### src/rtl/servo_pwm_pkg.sv
// Shared types and default constants for the multi-channel servo PWM block.
package servo_pwm_pkg;

  localparam int SERVO_CNT_W      = 32;
  localparam int SERVO_DEF_PERIOD = 1000000;
  localparam int SERVO_MIN_ON_DEF = 50000;
  localparam int SERVO_MAX_ON_DEF = 100000;
  localparam int SERVO_MAX_CH     = 32;

  typedef logic [SERVO_CNT_W-1:0]          cnt_t;
  typedef logic [$clog2(SERVO_MAX_CH)-1:0] ch_idx_t;

endpackage

### src/rtl/servo_pwm_multi_channel.sv
// One PWM channel: on-time shadow, frame-latched active on-time and the
// registered compare. Optional clamp of the loaded on-time is enabled by
// defining SERVO_PWM_CLAMP_EN.
module pwm_channel
  import servo_pwm_pkg::*;
#(
  parameter int CNT_W  = SERVO_CNT_W,
  parameter int MIN_ON = SERVO_MIN_ON_DEF,
  parameter int MAX_ON = SERVO_MAX_ON_DEF
) (
  input  logic             clk,
  input  logic             rst,
  input  logic [CNT_W-1:0] cnt,
  input  logic [CNT_W-1:0] p_act,
  input  logic             boundary,
  input  logic             wr_en,
  input  logic [CNT_W-1:0] wr_val,
  input  logic             en,
  output logic             pwm
);

  logic [CNT_W-1:0] on_sh_reg;
  logic [CNT_W-1:0] on_act_reg;
  logic [CNT_W-1:0] on_load;

`ifdef SERVO_PWM_CLAMP_EN
  localparam logic [CNT_W-1:0] MIN_C = CNT_W'(MIN_ON);
  localparam logic [CNT_W-1:0] MAX_C = CNT_W'(MAX_ON);
  logic [CNT_W-1:0] on_lo;

  // Clamp the shadow value on its way into the active register: floor first, then ceiling.
  always_comb begin
    on_lo   = (on_sh_reg < MIN_C) ? MIN_C : on_sh_reg;
    on_load = (on_lo > MAX_C) ? MAX_C : on_lo;
  end
`else
  logic unused_clamp;
  assign unused_clamp = ^{MIN_ON, MAX_ON};
  assign on_load      = on_sh_reg;
`endif

  // Shadow write, frame-boundary load and registered compare; a zero period forces the output low.
  always_ff @(posedge clk) begin
    if (rst) begin
      on_sh_reg  <= '0;
      on_act_reg <= '0;
      pwm        <= 1'b0;
    end else begin
      if (wr_en)    on_sh_reg  <= wr_val;
      if (boundary) on_act_reg <= on_load;
      pwm <= en && (p_act != '0) && (cnt < on_act_reg);
    end
  end

endmodule

### src/rtl/servo_pwm_multi.sv
// Multi-channel servo PWM generator: shared frame counter, period shadow,
// enable latch and frame_start pulse; per-channel logic lives in pwm_channel.
// Optional feature macro: SERVO_PWM_CLAMP_EN (clamps loaded on-times to MIN_ON..MAX_ON).
module servo_pwm_multi
  import servo_pwm_pkg::*;
#(
  parameter int CH_COUNT       = 4,
  parameter int CNT_W          = SERVO_CNT_W,
  parameter int DEFAULT_PERIOD = SERVO_DEF_PERIOD,
  parameter int MIN_ON         = SERVO_MIN_ON_DEF,
  parameter int MAX_ON         = SERVO_MAX_ON_DEF,
  localparam int CH_W          = (CH_COUNT > 1) ? $clog2(CH_COUNT) : 1
) (
  input  logic                clk,
  input  logic                rst,
  input  logic                cfg_we,
  input  logic [CH_W-1:0]     cfg_ch,
  input  logic [CNT_W-1:0]    cfg_on,
  input  logic                per_we,
  input  logic [CNT_W-1:0]    per_val,
  input  logic [CH_COUNT-1:0] ch_en,
  output logic [CH_COUNT-1:0] pwm,
  output logic                frame_start
);

  localparam logic [CNT_W-1:0] DEF_P = CNT_W'(DEFAULT_PERIOD);

  logic [CNT_W-1:0]    cnt_reg;
  logic [CNT_W-1:0]    p_act_reg;
  logic [CNT_W-1:0]    p_sh_reg;
  logic [CH_COUNT-1:0] en_act_reg;
  logic                boundary;

  // Last cycle of a frame; a zero period makes every cycle a boundary with cnt parked at 0.
  assign boundary = (p_act_reg == '0) || (cnt_reg == p_act_reg - CNT_W'(1));

  // Frame counter, period shadow/active pair, enable latch and frame_start pulse.
  always_ff @(posedge clk) begin
    if (rst) begin
      cnt_reg     <= '0;
      p_act_reg   <= DEF_P;
      p_sh_reg    <= DEF_P;
      en_act_reg  <= '0;
      frame_start <= 1'b0;
    end else begin
      if (per_we) p_sh_reg <= per_val;
      frame_start <= boundary;
      if (boundary) begin
        cnt_reg    <= '0;
        p_act_reg  <= p_sh_reg;
        en_act_reg <= ch_en;
      end else begin
        cnt_reg <= cnt_reg + CNT_W'(1);
      end
    end
  end

  // One channel per output; out-of-range cfg_ch values match no channel and are dropped.
  for (genvar gi = 0; gi < CH_COUNT; gi++) begin : g_ch
    pwm_channel #(
      .CNT_W  (CNT_W),
      .MIN_ON (MIN_ON),
      .MAX_ON (MAX_ON)
    ) u_ch (
      .clk      (clk),
      .rst      (rst),
      .cnt      (cnt_reg),
      .p_act    (p_act_reg),
      .boundary (boundary),
      .wr_en    (cfg_we && (cfg_ch == CH_W'(gi))),
      .wr_val   (cfg_on),
      .en       (en_act_reg[gi]),
      .pwm      (pwm[gi])
    );
  end

endmodule

### config.mk
export PLATFORM = asap7
export DESIGN_NAME = servo_pwm_multi
export DESIGN_NICKNAME = d
export VERILOG_FILES = /design/src/rtl/servo_pwm_pkg.sv /design/src/rtl/servo_pwm_multi_channel.sv /design/src/rtl/servo_pwm_multi.sv
export SDC_FILE = /design/constraint.sdc
export NUM_CORES = 1
export LEC_CHECK = 0
export BUFFER_PORTS_ARGS = -buffer_cell BUFx2_ASAP7_75t_R
export CAP_MARGIN = 15
export CORE_MARGIN = 2.5
export CORE_UTILIZATION = 60
export CORNER = TC
export DETAILED_ROUTE_END_ITERATION = 12
export HOLD_SLACK_MARGIN = 8.0
export PLACE_DENSITY = 0.8
export SYNTH_ARGS = -nofsm -noshare
export SYNTH_HDL_FRONTEND = slang
export SYNTH_SLANG_ARGS = --single-unit
### constraint.sdc
# times in ps, capacitances in fF
create_clock -name clk -period 1130 [get_ports clk]
set_input_delay 113 -clock clk [delete_from_list [all_inputs] [get_ports clk]]
set_output_delay 113 -clock clk [all_outputs]
set_load 2 [all_outputs]
### asap7_excerpts/config.mk
# Excerpt of asap7/config.mk
# The design's config.mk overrides what is set with ?=.
export DONT_USE_CELLS          = *x1p*_ASAP7* *xp*_ASAP7*
export DONT_USE_CELLS          += SDF* ICG*
export PLACE_DENSITY ?= 0.60
export MIN_ROUTING_LAYER       ?= M2
export MIN_CLK_ROUTING_LAYER   ?= M4
export MAX_ROUTING_LAYER       ?= M7
### asap7_excerpts/tech.lef
# Excerpt of asap7/lef/asap7_tech_1x_201209.lef
LAYER M2
  TYPE ROUTING ;
  DIRECTION HORIZONTAL ;
  WIDTH 0.018 ;
  PITCH 0.045 0.036 ;
END M2
LAYER M3
  TYPE ROUTING ;
  DIRECTION VERTICAL ;
  PITCH 0.036 ;
  WIDTH 0.018 ;
END M3
LAYER M4
  TYPE ROUTING ;
  DIRECTION HORIZONTAL ;
  PITCH 0.048 ;
  WIDTH 0.024 ;
END M4
LAYER M5
  TYPE ROUTING ;
  DIRECTION VERTICAL ;
  PITCH 0.048 ;
  WIDTH 0.024 ;
END M5
LAYER M6
  TYPE ROUTING ;
  DIRECTION HORIZONTAL ;
  PITCH 0.064 ;
  WIDTH 0.032 ;
END M6
LAYER M7
  TYPE ROUTING ;
  DIRECTION VERTICAL ;
  PITCH 0.064 ;
  WIDTH 0.032 ;
  TYPE ROUTING ;
  DIRECTION VERTICAL ;
END M7
# Excerpt of asap7/lef/asap7sc7p5t_28_R_1x_220121a.lef
SITE asap7sc7p5t
  CLASS CORE ;
  SIZE 0.054 BY 0.270 ;
END asap7sc7p5t
### asap7_excerpts/setRC.tcl
# Excerpt of asap7/setRC.tcl
# kohm/um and fF/um, for estimates until the routed wires are extracted.
set_layer_rc -layer M2 -resistance 4.62311E-02 -capacitance 1.84542E-01
set_layer_rc -layer M3 -resistance 3.63251E-02 -capacitance 1.53955E-01
set_layer_rc -layer M4 -resistance 2.03083E-02 -capacitance 1.89434E-01
set_layer_rc -layer M5 -resistance 1.93005E-02 -capacitance 1.71593E-01
set_layer_rc -layer M6 -resistance 1.18619E-02 -capacitance 1.76146E-01
set_layer_rc -layer M7 -resistance 1.25311E-02 -capacitance 1.47030E-01
set_wire_rc -signal -resistance 3.23151E-02 -capacitance 1.73323E-01
set_wire_rc -clock -resistance 5.13971E-02 -capacitance 1.44549E-01
### asap7_excerpts/cells.lib
/* Excerpt of the cell library that the flow read, with its values unchanged. Cells: for some kinds
   of gate, the type with the most instances after synthesis of the first run. It also covers part
   of the worst setup path after synthesis of the first run. Some of that path's arcs have their
   delay table, with only the index points near the path's slews and loads. Of an arc's conditions,
   only those that set its delay on the path are kept. Further tables are examples, with their first
   few index points only. All files have the units and conditions of the first. Other cells,
   attributes and tables are omitted. */
/* asap7/lib/NLDM/asap7sc7p5t_INVBUF_RVT_TT_nldm_220122.lib.gz */
library (asap7sc7p5t_INVBUF_RVT_TT_nldm_211120) {
  delay_model : table_lookup;
  capacitive_load_unit (1,ff);
  leakage_power_unit : "1pW";
  time_unit : "1ps";
  voltage_unit : "1V";
  nom_temperature : 25;
  nom_voltage : 0.7;
  operating_conditions (PVT_0P7V_25C) {
    process : 1;
    temperature : 25;
    voltage : 0.7;
  }
  lu_table_template (delay_template_7x7_x1) {
    variable_1 : input_net_transition;
    variable_2 : total_output_net_capacitance;
  }
  cell (BUFx3_ASAP7_75t_R) {
    area : 0.08748;
    pin (Y) {
      direction : output;
      function : "A";
      timing () {
        related_pin : "A";
        timing_sense : positive_unate;
        timing_type : combinational;
        cell_fall (delay_template_7x7_x1) {
          index_1 ("10, 20");
          index_2 ("2.88, 5.76");
          values ( \
            "20.5664, 24.3236", \
            "24.2364, 27.9728" \
          );
        }
      }
    }
    pin (A) {
      direction : input;
      capacitance : 0.62959;
    }
  }
  cell (INVx1_ASAP7_75t_R) {
    area : 0.04374;
    leakage_power () {
      value : 51.1588;
    }
    pin (Y) {
      direction : output;
      function : "!A";
    }
    pin (A) {
      direction : input;
      capacitance : 0.619928;
    }
  }
}
/* asap7/lib/NLDM/asap7sc7p5t_OA_RVT_TT_nldm_211120.lib.gz */
library (asap7sc7p5t_OA_RVT_TT_nldm_211120) {
  cell (OA211x2_ASAP7_75t_R) {
    area : 0.11664;
    leakage_power () {
      value : 158.446;
    }
    pin (Y) {
      direction : output;
      function : "(A1 * B * C) + (A2 * B * C)";
    }
    pin (A1) {
      direction : input;
      capacitance : 0.488092;
    }
    pin (A2) {
      direction : input;
      capacitance : 0.516908;
    }
    pin (B) {
      direction : input;
      capacitance : 0.393812;
    }
    pin (C) {
      direction : input;
      capacitance : 0.404454;
    }
  }
}
/* asap7/lib/NLDM/asap7sc7p5t_SEQ_RVT_TT_nldm_220123.lib */
library (asap7sc7p5t_SEQ_RVT_TT_nldm_220123) {
  lu_table_template (delay_template_7x7) {
    variable_1 : input_net_transition;
    variable_2 : total_output_net_capacitance;
  }
  power_lut_template (passive_power_template_7x1) {
    variable_1 : input_transition_time;
  }
  cell (DFFHQNx1_ASAP7_75t_R) {
    area : 0.2916;
    leakage_power () {
      value : 229.737;
    }
    pin (QN) {
      direction : output;
      function : "IQN";
      timing () {
        related_pin : "CLK";
        timing_sense : non_unate;
        timing_type : rising_edge;
        cell_fall (delay_template_7x7) {
          index_1 ("5, 10");
          index_2 ("0.72, 1.44, 2.88");
          values ( \
            "45.3965, 50.6291, 58.9449", \
            "47.1353, 52.3665, 60.6831" \
          );
        }
      }
    }
    pin (CLK) {
      direction : input;
      capacitance : 0.474736;
      internal_power () {
        when : "(!D * !QN)";
        fall_power (passive_power_template_7x1) {
          index_1 ("5, 10, 20");
          values ( \
            "0.573837, 0.570405, 0.564506" \
          );
        }
      }
    }
    pin (D) {
      direction : input;
      capacitance : 0.558822;
    }
    ff (IQN,IQNN) {
      clocked_on : "CLK";
      next_state : "!D";
    }
  }
}
/* asap7/lib/NLDM/asap7sc7p5t_SIMPLE_RVT_TT_nldm_211120.lib.gz */
library (asap7sc7p5t_SIMPLE_RVT_TT_nldm_211120) {
  lu_table_template (delay_template_7x7_x1) {
    variable_1 : input_net_transition;
    variable_2 : total_output_net_capacitance;
  }
  cell (AND2x4_ASAP7_75t_R) {
    area : 0.1458;
    pin (Y) {
      direction : output;
      function : "(A * B)";
      timing () {
        related_pin : "B";
        timing_sense : positive_unate;
        timing_type : combinational;
        cell_rise (delay_template_7x7_x1) {
          index_1 ("10, 20, 40");
          index_2 ("2.88, 5.76");
          values ( \
            "20.1789, 23.7591", \
            "23.3771, 26.9482", \
            "28.2726, 31.9331" \
          );
        }
      }
    }
    pin (A) {
      direction : input;
      capacitance : 1.02282;
    }
    pin (B) {
      direction : input;
      capacitance : 0.986417;
    }
  }
  cell (NAND2x1_ASAP7_75t_R) {
    area : 0.08748;
    leakage_power () {
      value : 91.2355;
    }
    pin (Y) {
      direction : output;
      function : "(!A) + (!B)";
    }
    pin (A) {
      direction : input;
      capacitance : 0.990183;
    }
    pin (B) {
      direction : input;
      capacitance : 0.990331;
    }
  }
  cell (OR4x1_ASAP7_75t_R) {
    area : 0.10206;
    pin (Y) {
      direction : output;
      function : "(A) + (B) + (C) + (D)";
      timing () {
        related_pin : "C";
        timing_sense : positive_unate;
        timing_type : combinational;
        cell_fall (delay_template_7x7_x1) {
          index_1 ("10, 20, 40");
          index_2 ("2.88, 5.76");
          values ( \
            "47.6996, 58.7343", \
            "49.7185, 60.7637", \
            "53.553, 64.5761" \
          );
        }
      }
    }
    pin (A) {
      direction : input;
      capacitance : 0.596175;
    }
    pin (B) {
      direction : input;
      capacitance : 0.551855;
    }
    pin (C) {
      direction : input;
      capacitance : 0.547777;
    }
    pin (D) {
      direction : input;
      capacitance : 0.567232;
    }
  }
  cell (OR5x1_ASAP7_75t_R) {
    area : 0.11664;
    pin (Y) {
      direction : output;
      function : "(A) + (B) + (C) + (D) + (E)";
      timing () {
        related_pin : "E";
        timing_sense : positive_unate;
        timing_type : combinational;
        cell_fall (delay_template_7x7_x1) {
          index_1 ("20, 40");
          index_2 ("0.72, 1.44, 2.88, 5.76");
          values ( \
            "48.4148, 52.9409, 60.2208, 72.0801", \
            "51.6454, 56.1852, 63.4548, 75.3126" \
          );
        }
      }
    }
    pin (A) {
      direction : input;
      capacitance : 0.516661;
    }
    pin (B) {
      direction : input;
      capacitance : 0.469667;
    }
    pin (C) {
      direction : input;
      capacitance : 0.468006;
    }
    pin (D) {
      direction : input;
      capacitance : 0.468636;
    }
    pin (E) {
      direction : input;
      capacitance : 0.505944;
    }
  }
  cell (XNOR2x1_ASAP7_75t_R) {
    area : 0.17496;
    pin (Y) {
      direction : output;
      function : "(A * B) + (!A * !B)";
      timing () {
        related_pin : "B";
        timing_sense : negative_unate;
        timing_type : combinational;
        when : "!A";
        cell_rise (delay_template_7x7_x1) {
          index_1 ("20, 40");
          index_2 ("0.72, 1.44");
          values ( \
            "13.9732, 17.0987", \
            "17.5456, 21.2578" \
          );
        }
      }
    }
    pin (A) {
      direction : input;
      capacitance : 1.51956;
    }
    pin (B) {
      direction : input;
      capacitance : 1.51635;
    }
  }
}
-- Yosys cells after proc, flatten, opt, wreduce, memory -nomap -nowiden
Cells that the tools add are included.
- add/subtract/negate cells: 2
- magnitude comparators: 4
- equal/unequal tests: 4
- reduce and logical (&&, ||, !) cells: 17
- operators by type and width (kind ; number):
    less-than comparator 32 bit ; 4
    adder 32 x 1 -> 32 bit, second input constant ; 1
    == test 32 bit ; 1
    logical NOT 32 bit ; 1
    nonzero test 32 bit ; 1
    subtractor 32 x 1 -> 32 bit, second input constant ; 1
    logical AND 1 bit ; 12
    == test 2 bit, second input constant ; 2
    == test 2 x 1 -> 1 bit, second input constant ; 1
    logical NOT 2 bit ; 1
    OR reduction 2 bit ; 1
    logical OR 1 bit ; 1
- bits in registers: 361
- input bits: 74
- output and inout port bits: 5
- logic and storage cells: 44

-- Longest topological paths before layout
Gate-level depths: netlist of the first run.
- word-level depth: 4
- mapped depth: 14
- gate-level depth less buffers: 10

-- Modules after synthesis
From an unflattened synthesis of the first run, not the netlist that was laid out.
- cells, all modules: 2017
- area, all modules: 267.616 um^2
- modules (own cells, without submodules) (module ; times used ; cells an instance ; area each (um^2) ; seq. area each (um^2)):
    pwm_channel ; 4 ; 338 ; 45.927 ; 18.954
    servo_pwm_multi ; 1 ; 665 ; 83.908 ; 29.452

-- Worst setup path after synthesis of the first run
Ideal clock, no wire load.
- kind: register to register
- from: reg cnt_reg[2]
- to: reg cnt_reg[31]
- arrival: 532.3 ps
- required time: 1115.1 ps
- setup slack: 582.7 ps
- stages on the path, launching flop included: 13
- clock period less this slack: 547.3 ps
- path through: DFFHQNx1 BUFx6f OR5x1 OR3x1 OR3x1 BUFx3 OR5x1 OR4x1 OR3x1 OR4x1 OR5x1 XNOR2x1 AND2x4
- longest elaborated chain between the ends: 3
- RTL lines (what ; RTL line ; source):
    start, declared ; servo_pwm_multi.sv:28 ; logic [CNT_W-1:0] cnt_reg;
    start signal, assigned ; servo_pwm_multi.sv:53 ; cnt_reg <= cnt_reg + CNT_W'(1);
    branches (longest 3 deep; another with adder 32 x 1 -> 32 bit) ; - ;
Several ways; the timed one is not identified.
A chain may end at the register's enable or synchronous reset.

-- Worst setup path in the final report of the first run
- from: reg p_act_reg[2]
- to: reg g_ch[2].u_ch.on_act_reg[11]
- longest elaborated chain between the ends: 3
- RTL lines (what ; RTL line ; source):
    start, declared ; servo_pwm_multi.sv:29 ; logic [CNT_W-1:0] p_act_reg;
    start signal, assigned ; servo_pwm_multi.sv:50 ; p_act_reg <= p_sh_reg;
    subtractor 32 x 1 -> 32 bit ; servo_pwm_multi.sv:35 ; assign boundary = (p_act_reg == '0) || (cnt_reg == p_act_reg - CNT_W'(1));
    == test 32 bit ; servo_pwm_multi.sv:35 ;
    logical OR 1 bit * ; servo_pwm_multi.sv:35 ;
    end signal, assigned ; servo_pwm_multi_channel.sv:50 ; if (boundary) on_act_reg <= on_load;
    end, declared ; servo_pwm_multi_channel.sv:23 ; logic [CNT_W-1:0] on_act_reg;
Every way passes the cells marked *; elsewhere a longest branch is shown, timed or not.

-- Use of the excerpt's cells after synthesis of the first run
- instances and area (cell ; number ; total area (um^2)):
    DFFHQNx1 ; 361 ; 105.268
    NAND2x1 ; 357 ; 31.230
    OA211x2 ; 337 ; 39.308
    INVx1 ; 199 ; 8.704
    OR5x1 ; 5 ; 0.583
    OR4x1 ; 4 ; 0.408
    XNOR2x1 ; 2 ; 0.350
    BUFx3 ; 2 ; 0.175
    AND2x4 ; 1 ; 0.146
    other types (25) ; 604 ; 66.077
    total ; 1872 ; 252.249

-- Cell delays on the worst setup path before layout of the first run
Ideal clock, no wire load.
- kind: register to register
- clock arrival at the launching flip-flop: 0.0 ps
- arcs (cell ; timing arc ; transitions ; input slew (ps) ; load capacitance (fF) ; cell delay (ps)):
    DFFHQNx1 ; CLK to QN ; rise to fall ; 0.0 ; 1.20 ; 47.2
    BUFx6f ; A to Y ; fall to fall ; 22.9 ; 5.91 ; 24.5
    OR5x1 ; C to Y ; fall to fall ; 11.7 ; 2.88 ; 56.3
    OR3x1 ; C to Y ; fall to fall ; 31.6 ; 2.88 ; 42.9
    OR3x1 ; C to Y ; fall to fall ; 26.7 ; 0.63 ; 31.9
    BUFx3 ; A to Y ; fall to fall ; 12.1 ; 5.49 ; 24.7
    OR5x1 ; C to Y ; fall to fall ; 16.9 ; 3.15 ; 58.5
    OR4x1 ; C to Y ; fall to fall ; 33.4 ; 2.88 ; 52.3
    OR3x1 ; C to Y ; fall to fall ; 28.8 ; 3.45 ; 44.4
    OR4x1 ; D to Y ; fall to fall ; 30.0 ; 3.96 ; 56.0
    OR5x1 ; E to Y ; fall to fall ; 35.7 ; 1.52 ; 55.9
    XNOR2x1 ; B to Y ; fall to rise ; 22.2 ; 0.99 ; 15.6
    AND2x4 ; B to Y ; rise to rise ; 27.5 ; 0.56 ; 22.3
- arrival: 532.3 ps
- required time: 1115.1 ps
- setup slack: 582.7 ps

==> impl_metrics.json, run 1 <==
{
  "syn_nets": 1946,
  "grt_pass1_vias": 15100,
  "tightest_slew_ps": 349,
  "leakagePower_nw": 265,
  "grt_pass1_wl_um": 7550,
  "drt-wirelength-per-cell_um": 2.37,
  "synth-main-ff-cell": "DFFHQNx1",
  "postSynthAreaPerCell_um2": 0.135,
  "wirelength_um": 4830,
  "status": "finished, violations left",
  "synth_area_leader_cell": "DFFHQNx1",
  "highest_layer": "M5",
  "area_growth_pct": 4.42,
  "dr_total_vias": 16700,
  "ioPinCount": 79,
  "yosysTopAreaCellShare_pct": 41.7,
  "cts_setup_buffers": 0,
  "criticalPathCategory": "reg -> reg",
  "period_share_pct": 55.0,
  "netlist_area_um2": 252,
  "end_kind": "flop",
  "clock_latency_ps": 103,
  "start_util_pct": 60.9,
  "required_ps": 1220,
  "drv_cap": 0,
  "first_pass_iters": 6,
  "antenna_cells": 0,
  "n_fill_cell": 2072,
  "drc": 0,
  "fin_skew_ps": 8.31,
  "fin_crit_ps": 621,
  "peakVddDrop_uv": 1090,
  "wl_m4_um": 447,
  "fp-row-count": 75,
  "crit_fanout": 83,
  "ys_async_sr_fraction_pct": 0,
  "synthDistinctLibCells": 34,
  "die_x_um": 25.5,
  "wl_m2_um": 1850,
  "final_core_util_pct": 63.6,
  "die_area_um2": 650,
  "gp_congestion": 0.583,
  "synth_cells": 1872,
  "rsz0062_at_grt": "false",
  "grt-ovfl-total": 0,
  "synth_area_leaders": "DFFHQNx1 42%, OA211x2 16%, NAND2x1 12%",
  "hold_viol_final": 0,
  "ctsResizeCount": 0,
  "cts_hold_buffers": 0,
  "final_max_slew_viol_count": 96,
  "fin_setup_tns_ps": 0,
  "violations": "slew limit",
  "grt_start_max_net_pins": 163,
  "cts_root_buf": "BUFx4",
  "critPathLaunchType": "flop",
  "max_freq_ghz": 1.61,
  "die_h_um": 25.5,
  "final_nets": 1935,
  "core-area_um2": 414,
  "htree_levels": 2,
  "route.m3.wl_um": 2360,
  "via_per_inst": 8.19,
  "grt_usage_pct": 8.65,
  "post_route_cells_drive_above_1_share_pct": 35.4,
  "io_buffers": 78,
  "dr.first_iter.drc_count": 675,
  "cts.path.max_buffers": 3,
  "ys_ff_latch": 361,
  "yosysMostFrequentCell": "DFFHQNx1",
  "relSlewSlack_pct": -9.14,
  "synthTopCellsByCount": "361 x DFFHQNx1, 357 x NAND2x1, 337 x OA211x2",
  "setup_viol": 0,
  "clkSlewWorstSetupHoldPaths_ps": 15,
  "cts_sinks": 361,
  "ys_seq_area_share_pct": 41.7,
  "cts_tree": "done",
  "yosys_warnings": 1,
  "numCtsBuffers": 43,
  "hp-class": "in -> reg",
  "hpwl_um": 3240,
  "antenna_left": 0,
  "powerDensity_mw_per_mm2": 2790,
  "cp.arrival_ps": 711
}
critical path, stage by stage (launching register included):
cell and delay, ps:
DFFHQNx1 70, AND5x1 62, AND3x1 48, AND4x1 52, OA211x2 34, AND4x1 30, OA211x2 29, AND3x1 30
AO21x2 28, BUFx10 36, BUFx24 53, NAND2x1 19, OA211x2 41
where the power goes:
part	internal [mW]	switching (mW)	total [mW]	leakage [nW]
Sequential	0.391	0.00853	0.400	79.7
Clock	0.164	0.132	0.296	13.3
Combinational	0.0192	0.0190	0.0384	172
per-stage QoR:
stage          setup slack, ps  hold slack [ps]  cell area (µm²)  std cells  power (mW)
5_1_grt                    517             31.7              263       2038       0.750
3_5_place_dp               544             70.4              253       1965       0.450
2_1_floorplan              583             65.9              252       1872       0.442
6_report                   509             42.5              263       2038       0.734
3_3_place_gp               552             69.4              253       1965       0.449
4_1_cts                    542             36.8              263       2037       0.736
path summary, 6_finish.rpt:
check / from / end / slack [ps] / cells after the start
setup / recovery: p_act_reg[2] / g_ch[2].u_ch.on_act_reg[11] / 509 / 12
setup reg to reg: p_act_reg[2] / g_ch[2].u_ch.on_act_reg[11] / 509 / 12
hold / removal: per_val[3] / p_sh_reg[3] / 43 / 2
hold reg to reg: p_sh_reg[9] / p_act_reg[9] / 68 / 2
placed cells by master (no fill, tap or decap), types with 2 or more instances in the layout:
cell type	netlist	layout
AO22x1	31	31
AND4x1	26	26
AO21x1	53	52
XOR2x2	42	42
BUFx10	0	4
AND2x2	28	28
XNOR2x1	2	2
NOR2x1	5	5
BUFx8	0	40
OR4x1	4	4
AOI21x1	23	23
OA222x2	6	6
AND3x1	45	45
OR5x1	5	5
BUFx2	141	92
BUFx4f	0	8
OA211x2	337	337
OAI21x1	11	11
BUFx3	2	7
OR3x1	26	26
INVx1	199	197
DFFHQNx1	361	361
NAND2x1	357	357
MAJx2	21	21
AO221x1	38	38
BUFx4	0	5
INVx3	0	2
AND5x1	8	8
XNOR2x2	46	46
AOI22x1	22	22
AO222x2	2	2
AOI211x1	4	4
OA21x2	10	10
OR2x2	12	12
final cells by class:
class | instances | area (µm²) | share of cell area (%)
Sequential cell | 361 | 105 | 40.0
Clock inverter | 2 | 0.146 | 0.0554
Clock buffer | 70 | 10.1 | 3.82
Timing Repair Buffer | 88 | 7.09 | 2.69
Multi-Input combinational cell | 1168 | 128 | 48.5
Tap cell | 150 | 4.37 | 1.66
Inverter | 199 | 8.76 | 3.33
logic make-up after synthesis:
| kind of cell | synth area share, % |
|---|---|
| buffers and inverters | 7.65 |
| AND/OR/NAND/NOR | 18.3 |
| adder cells (fa/ha/maj) | 1.09 |
| XOR/XNOR | 5.73 |
| flip-flops | 41.7 |
| AO/OA/AOI/OAI | 25.4 |
layer usage:
layer | up-vias | GRT usage (%)
M2 | 9167 | 19.9
M3 | 882 | 17.5
M1 | 6501 | -
M4 | 133 | 2.30
M7 | - | 0
M5 | 0 | 2.45
M6 | 0 | 0
Power figures use the tool's default switching activity.
==> run 2, diff against run 1 <==
--- a/config.mk
+++ b/config.mk
@@ -8,11 +8,11 @@
 export BUFFER_PORTS_ARGS = -buffer_cell BUFx2_ASAP7_75t_R
 export CAP_MARGIN = 15
 export CORE_MARGIN = 2.5
-export CORE_UTILIZATION = 60
+export CORE_UTILIZATION = 56
 export CORNER = TC
 export DETAILED_ROUTE_END_ITERATION = 12
 export HOLD_SLACK_MARGIN = 8.0
-export PLACE_DENSITY = 0.8
+export PLACE_DENSITY = 0.78
 export SYNTH_ARGS = -nofsm -noshare
 export SYNTH_HDL_FRONTEND = slang
 export SYNTH_SLANG_ARGS = --single-unit
==> constraint.sdc (replaced) <==
# times in ps, capacitances in fF
create_clock -name clk -period 510 [get_ports clk]
set_input_delay 51 -clock clk [delete_from_list [all_inputs] [get_ports clk]]
set_output_delay 51 -clock clk [all_outputs]
set_load 2 [all_outputs]
==> run 2 against run 1 <==
The run now ends clean; critical path depth unchanged; register-to-register slack got worse by 500 ps; flip-flop and latch count is the same; worst setup slack lost 500 ps; sequential share of layout area down 2.6 points; sequential power rose by 120%; final area is 7.0% higher; critical endpoint is now g_ch[0].u_ch.on_act_reg[19].
==> impl_metrics.json, run 2 (same netlist as run 1, synthesis figures left out) <==
{
  "fin_skew_ps": 6.74,
  "htree_levels": 2,
  "criticalPathCategory": "reg -> reg",
  "fin_crit_ps": 500,
  "hold_viol_final": 0,
  "first_pass_iters": 6,
  "ioPinCount": 79,
  "clock_latency_ps": 103,
  "grt_start_max_net_pins": 80,
  "final_nets": 2159,
  "io_buffers": 78,
  "n_fill_cell": 2172,
  "dr.first_iter.drc_count": 605,
  "cp.arrival_ps": 593,
  "rsz0062_at_grt": "false",
  "power_mw": 1.69,
  "grt_pass1_wl_um": 8060,
  "antenna_left": 0,
  "wirelength_um": 5150,
  "fp-row-count": 77,
  "cts_root_buf": "BUFx4",
  "numCtsBuffers": 43,
  "fin_setup_tns_ps": 0,
  "final_core_util_pct": 64.1,
  "mostFrequentLayoutCell": "DFFHQNx1",
  "setup_viol": 0,
  "core-area_um2": 440,
  "leakagePower_nw": 290,
  "critPathLaunchType": "flop",
  "grt_usage_pct": 8.58,
  "relSlewSlack_pct": 15.5,
  "crit_fanout": 35,
  "hp-class": "in -> reg",
  "end_kind": "flop",
  "post_route_cells_drive_above_1_share_pct": 42.4,
  "max_freq_ghz": 2.00,
  "drt-wirelength-per-cell_um": 2.27,
  "via_per_inst": 7.85,
  "die_h_um": 26.2,
  "clkSlewWorstSetupHoldPaths_ps": 16,
  "start_util_pct": 57.3,
  "grt-ovfl-total": 0,
  "cts.path.max_buffers": 3,
  "drv_cap": 0,
  "tightest_slew_ps": 270,
  "final_cell_mix": "361 x DFFHQNx1, 357 x NAND2x1, 337 x OA211x2, 261 x BUFx2, 197 x INVx1",
  "antenna_cells": 0,
  "required_ps": 603,
  "gp_congestion": 0.584,
  "die_x_um": 26.2,
  "die_area_um2": 688,
  "dr_total_vias": 17800,
  "drc": 0,
  "hpwl_um": 3440,
  "area_growth_pct": 11.8,
  "peakVddDrop_uv": 3580,
  "status": "finished clean",
  "grt_pass1_vias": 16100,
  "cts_tree": "done",
  "period_share_pct": 98.1,
  "final_max_slew_viol_count": 0,
  "powerDensity_mw_per_mm2": 6010,
  "holdWs_ps": 15.9,
  "cts_sinks": 361
}
-- run 2: report_power, final --
part	switching (mW)	internal [mW]
registers	0.0183	0.866
clock network	0.298	0.401
logic	0.0501	0.0602
total	0.366	1.33
-- run 2: what timing repair did --
item                                    CTS  global route
gates cloned                              0             0
endpoints found under the setup margin    9           109
endpoints found under the hold margin   171            26
pin swaps                                 0             1
resized for setup                         1             1
hold buffers                            144            26
setup buffers                             0             2
-- run 2: worst max-delay path, stage by stage (launching register included) --
cell and delay [ps]:
DFFHQNx1 69, AND4x1 42, AND5x1 51, AND5x1 46, XNOR2x2 25, OA211x2 26
AND4x1 31, AND4x1 42, AO21x2 30, BUFx6f 22, BUFx6f 35, NAND2x1 17
OA211x2 39
-- run 2: metrics by stage --
stage               worst slack [ps]  std cells  area, µm²
CTS                            0.275       2243        280
detailed placement              4.92       2022        258
floorplan                      -30.8       1872        252
global route                    1.45       2271        282
global placement                11.8       2022        258
finish                          9.85       2271        282
-- run 2: path summary, 6_finish.rpt --
check	startpoint	cells after the start	end	slack [ps]
setup / recovery	p_act_reg[10]	12	g_ch[0].u_ch.on_act_reg[19]	10
hold / removal	per_val[7]	4	p_sh_reg[7]	16
setup reg to reg	p_act_reg[10]	12	g_ch[0].u_ch.on_act_reg[19]	10
hold reg to reg	p_sh_reg[17]	2	p_act_reg[17]	68
-- run 2: final cells by class --
type	count	area [µm²]	share of cell area (%)
inverters	199	8.76	3.11
repair buffers	312	24.5	8.70
clock buffers	77	11.2	3.97
multi-input cells	1168	128	45.3
well taps	154	4.49	1.59
flip-flops and latches	361	105	37.3
-- run 2: routing by layer --
| layer | vias to the layer above | track usage [%] | wire (µm) |
|---|---|---|---|
| M1 | 6954 | - | - |
| M2 | 9794 | 19.6 | 1940 |
| M3 | 944 | 17.9 | 2610 |
| M4 | 125 | 2.03 | 426 |
| M5 | 5 | 1.95 | 164 |
| M6 | 2 | 0 | 5 |
| M7 | - | 0 | 0 |
==> run 3, diff against run 2 <==
--- a/config.mk
+++ b/config.mk
@@ -5,14 +5,17 @@
 export SDC_FILE = /design/constraint.sdc
 export NUM_CORES = 1
 export LEC_CHECK = 0
+export ABC_AREA = 1
 export BUFFER_PORTS_ARGS = -buffer_cell BUFx2_ASAP7_75t_R
 export CAP_MARGIN = 15
 export CORE_MARGIN = 2.5
-export CORE_UTILIZATION = 56
+export CORE_UTILIZATION = 58
 export CORNER = TC
+export CTS_BUF_LIST = BUFx4_ASAP7_75t_R
 export DETAILED_ROUTE_END_ITERATION = 12
 export HOLD_SLACK_MARGIN = 8.0
-export PLACE_DENSITY = 0.78
+export PLACE_DENSITY = 0.8
+export SETUP_SLACK_MARGIN = 20.0
 export SYNTH_ARGS = -nofsm -noshare
 export SYNTH_HDL_FRONTEND = slang
 export SYNTH_SLANG_ARGS = --single-unit
==> run 3 against run 2 <==
Synthesized cell count rose by 34%; power decreased by 3.4%; global-route usage is 0.28 points higher; clock power is 10% lower; largest cell class unchanged; die area grew 17%.
==> impl_metrics.json, run 3 <==
{
  "synth_area_leader_cell": "DFFHQNx1",
  "first_pass_iters": 4,
  "max_freq_ghz": 2.05,
  "fp-row-count": 85,
  "max_stage_delay_ps": 62,
  "synth_cells": 2500,
  "clock_latency_ps": 106,
  "final_max_slew_viol_count": 0,
  "fin_crit_ps": 488,
  "yosysMostFrequentCell": "INVx1",
  "hpwl_um": 4250,
  "cts_root_buf": "BUFx4",
  "powerDensity_mw_per_mm2": 4690,
  "clkSlewWorstSetupHoldPaths_ps": 18,
  "register_area_um2": 105,
  "start_util_pct": 59.4,
  "yosys_warnings": 1,
  "via_per_inst": 7.15,
  "synth_area_leaders": "DFFHQNx1 33%, NAND3x1 16%, NAND2x1 12%",
  "multi_input_area_um2": 179,
  "syn_nets": 2574,
  "wl_m4_um": 540,
  "route.m3.wl_um": 3150,
  "netlist_area_um2": 318,
  "worstHoldStart": "cfg_on[27]",
  "cts_sinks": 361,
  "postSynthAreaPerCell_um2": 0.127,
  "ys_ff_latch": 361,
  "grt_usage_pct": 8.86,
  "die_x_um": 28.4,
  "drv_cap": 0,
  "required_ps": 596,
  "slowest_stage": "DFFHQNx1",
  "numCtsBuffers": 66,
  "core-area_um2": 535,
  "die_h_um": 28.4,
  "yosysTopAreaCellShare_pct": 33.1,
  "critPathLaunchType": "flop",
  "cp.arrival_ps": 574,
  "setup_viol": 0,
  "drc": 0,
  "wirelength_um": 6140,
  "grt_pass1_vias": 19400,
  "crit_fanout": 29,
  "synthTopCellsByCount": "486 x INVx1, 419 x NAND2x1, 361 x DFFHQNx1",
  "area_growth_pct": 9.73,
  "drt-wirelength-per-cell_um": 2.09,
  "holdWs_ps": 15.3,
  "ys_async_sr_fraction_pct": 0,
  "htree_levels": 3,
  "dr_total_vias": 21000,
  "fin_setup_tns_ps": 0,
  "grt_pass1_wl_um": 9480,
  "final_cell_mix": "484 x INVx1, 412 x NAND2x1, 360 x DFFHQNx1, 300 x NAND3x1, 217 x BUFx2",
  "final_nets": 2800,
  "crit_buf_inv": 4,
  "period_share_pct": 95.6,
  "ioPinCount": 79,
  "grt_start_max_net_pins": 109,
  "wl_m2_um": 2230,
  "mostFrequentLayoutCell": "INVx1",
  "dr.first_iter.drc_count": 620,
  "worstPathCellList": "NAND2x1 > NOR2x1 > NAND2x1 > NOR2x1 > NAND3x1 > BUFx3 > NAND3x1 > NAND2x1 > NOR2x1 > NAND2x1 > NOR2x1 > AOI21x1 > BUFx3 > BUFx3 > BUFx10 > NAND3x1 > NAND2x1",
  "relSlewSlack_pct": 26.2,
  "grt-ovfl-total": 0,
  "leakagePower_nw": 339,
  "die_area_um2": 807,
  "hold_end": "g_ch[1].u_ch.on_load[27]",
  "synthDistinctLibCells": 40,
  "post_route_cells_drive_above_1_share_pct": 29.8,
  "whs_path_depth": 4,
  "tightest_slew_ps": 236,
  "io_buffers": 78,
  "hold_viol_final": 0,
  "timing.rr.start": "p_act_reg[14]",
  "antenna_cells": 0,
  "criticalPathCategory": "reg -> reg",
  "final_core_util_pct": 65.2,
  "antenna_left": 0,
  "synth-main-ff-cell": "DFFHQNx1",
  "rrSetupSlack_ps": 22,
  "timing.rr.end": "g_ch[2].u_ch.on_act_reg[9]",
  "gp_congestion": 0.600,
  "cts_tree": "done",
  "hp-class": "in -> reg",
  "cts.path.max_buffers": 3,
  "final_cells": 2933,
  "fin_skew_ps": 9.70,
  "n_fill_cell": 2475,
  "status": "finished clean",
  "rsz0062_at_grt": "false",
  "peakVddDrop_uv": 1640,
  "cpMostUsedCell": "NAND2x1",
  "reg2reg_depth": 17,
  "ys_seq_area_share_pct": 33.1,
  "dp.cells": 2641,
  "path_delay_family": "simple AND/OR/NAND/NOR gates",
  "end_kind": "flop"
}
-- run 3: cell types whose count changed in the layout (fill, tap and decap cells not counted), sizes merged, moves of 34 or more --
cell	delta
INV	+304
OA21	+67
AO221	-34
NOR2	+118
NAND2	+78
OA211	-190
NAND3	+328
-- run 3: what timing repair did --
action	in CTS	in global routing
setup endpoints to repair	0	157
hold buffers	131	8
setup buffers	0	42
resized for setup	0	30
endpoints found under the hold margin	114	21
-- run 3: worst min-delay path, cell delays in order --
cell	delay, ps
BUFx2	16
INVx1	21
NAND2x1	12
OA211x2	33
-- run 3: layout make-up --
type,instances,area share (%)
Clock buffer,89,2.60
Inverter,487,6.13
Multi-Input combinational cell,1491,51.3
Clock inverter,16,0.267
Tap cell,170,1.42
Sequential cell,361,30.2
Timing Repair Buffer,319,8.14
-- run 3: how the worst max path moves through the flow --
stage / start / endpoint / slack, ps / cells past startpoint
final: p_act_reg[14] / g_ch[2].u_ch.on_act_reg[9] / 22 / 17
after global placement: p_act_reg[0] / cnt_reg[1] / 37 / 11
after detailed placement: p_act_reg[0] / cnt_reg[1] / 29 / 14
after CTS: p_act_reg[0] / en_act_reg[1] / 27 / 17
after global routing: p_act_reg[11] / g_ch[3].u_ch.on_act_reg[20] / 17 / 17
after floorplan: p_act_reg[0] / g_ch[3].u_ch.on_act_reg[15] / 72 / 16
-- run 3: power breakdown --
| part | leakage [nW] | switching, mW | internal [mW] |
|---|---|---|---|
| Sequential | 79.7 | 0.00738 | 0.863 |
| Clock | 11.4 | 0.310 | 0.316 |
| Combinational | 247 | 0.0844 | 0.0559 |
-- run 3: cell families (layout without fill, tap and decap cells) --
group	count (synthesis)	after routing	synth area share, %
xor gates and xnor gates	82	82	4.14
DFF	361	361	33.1
AOI/OAI and AO/OA	372	372	13.4
buffers and inverters	648	911	11.5
adders and majority gates	13	13	0.536
and+or+nand+nor	1024	1024	37.3
-- run 3: routing by layer --
layer	up-vias	share of wire, %	GRT usage, %
M1	8407	-	-
M2	11400	36	19.3
M3	1023	51	18.9
M4	185	8.8	2.38
M5	0	3.5	2.25
M6	0	0	0
M7	-	0	0
-- run 3: through the flow --
stage	total power [mW]	cell area (µm²)	setup WS (ps)
global placement	1.02	320	37.4
finish	1.64	349	22.5
detailed placement	1.02	320	29.3
global route	1.68	349	17.0
CTS	1.64	340	27.3
floorplan	1.00	318	72.5
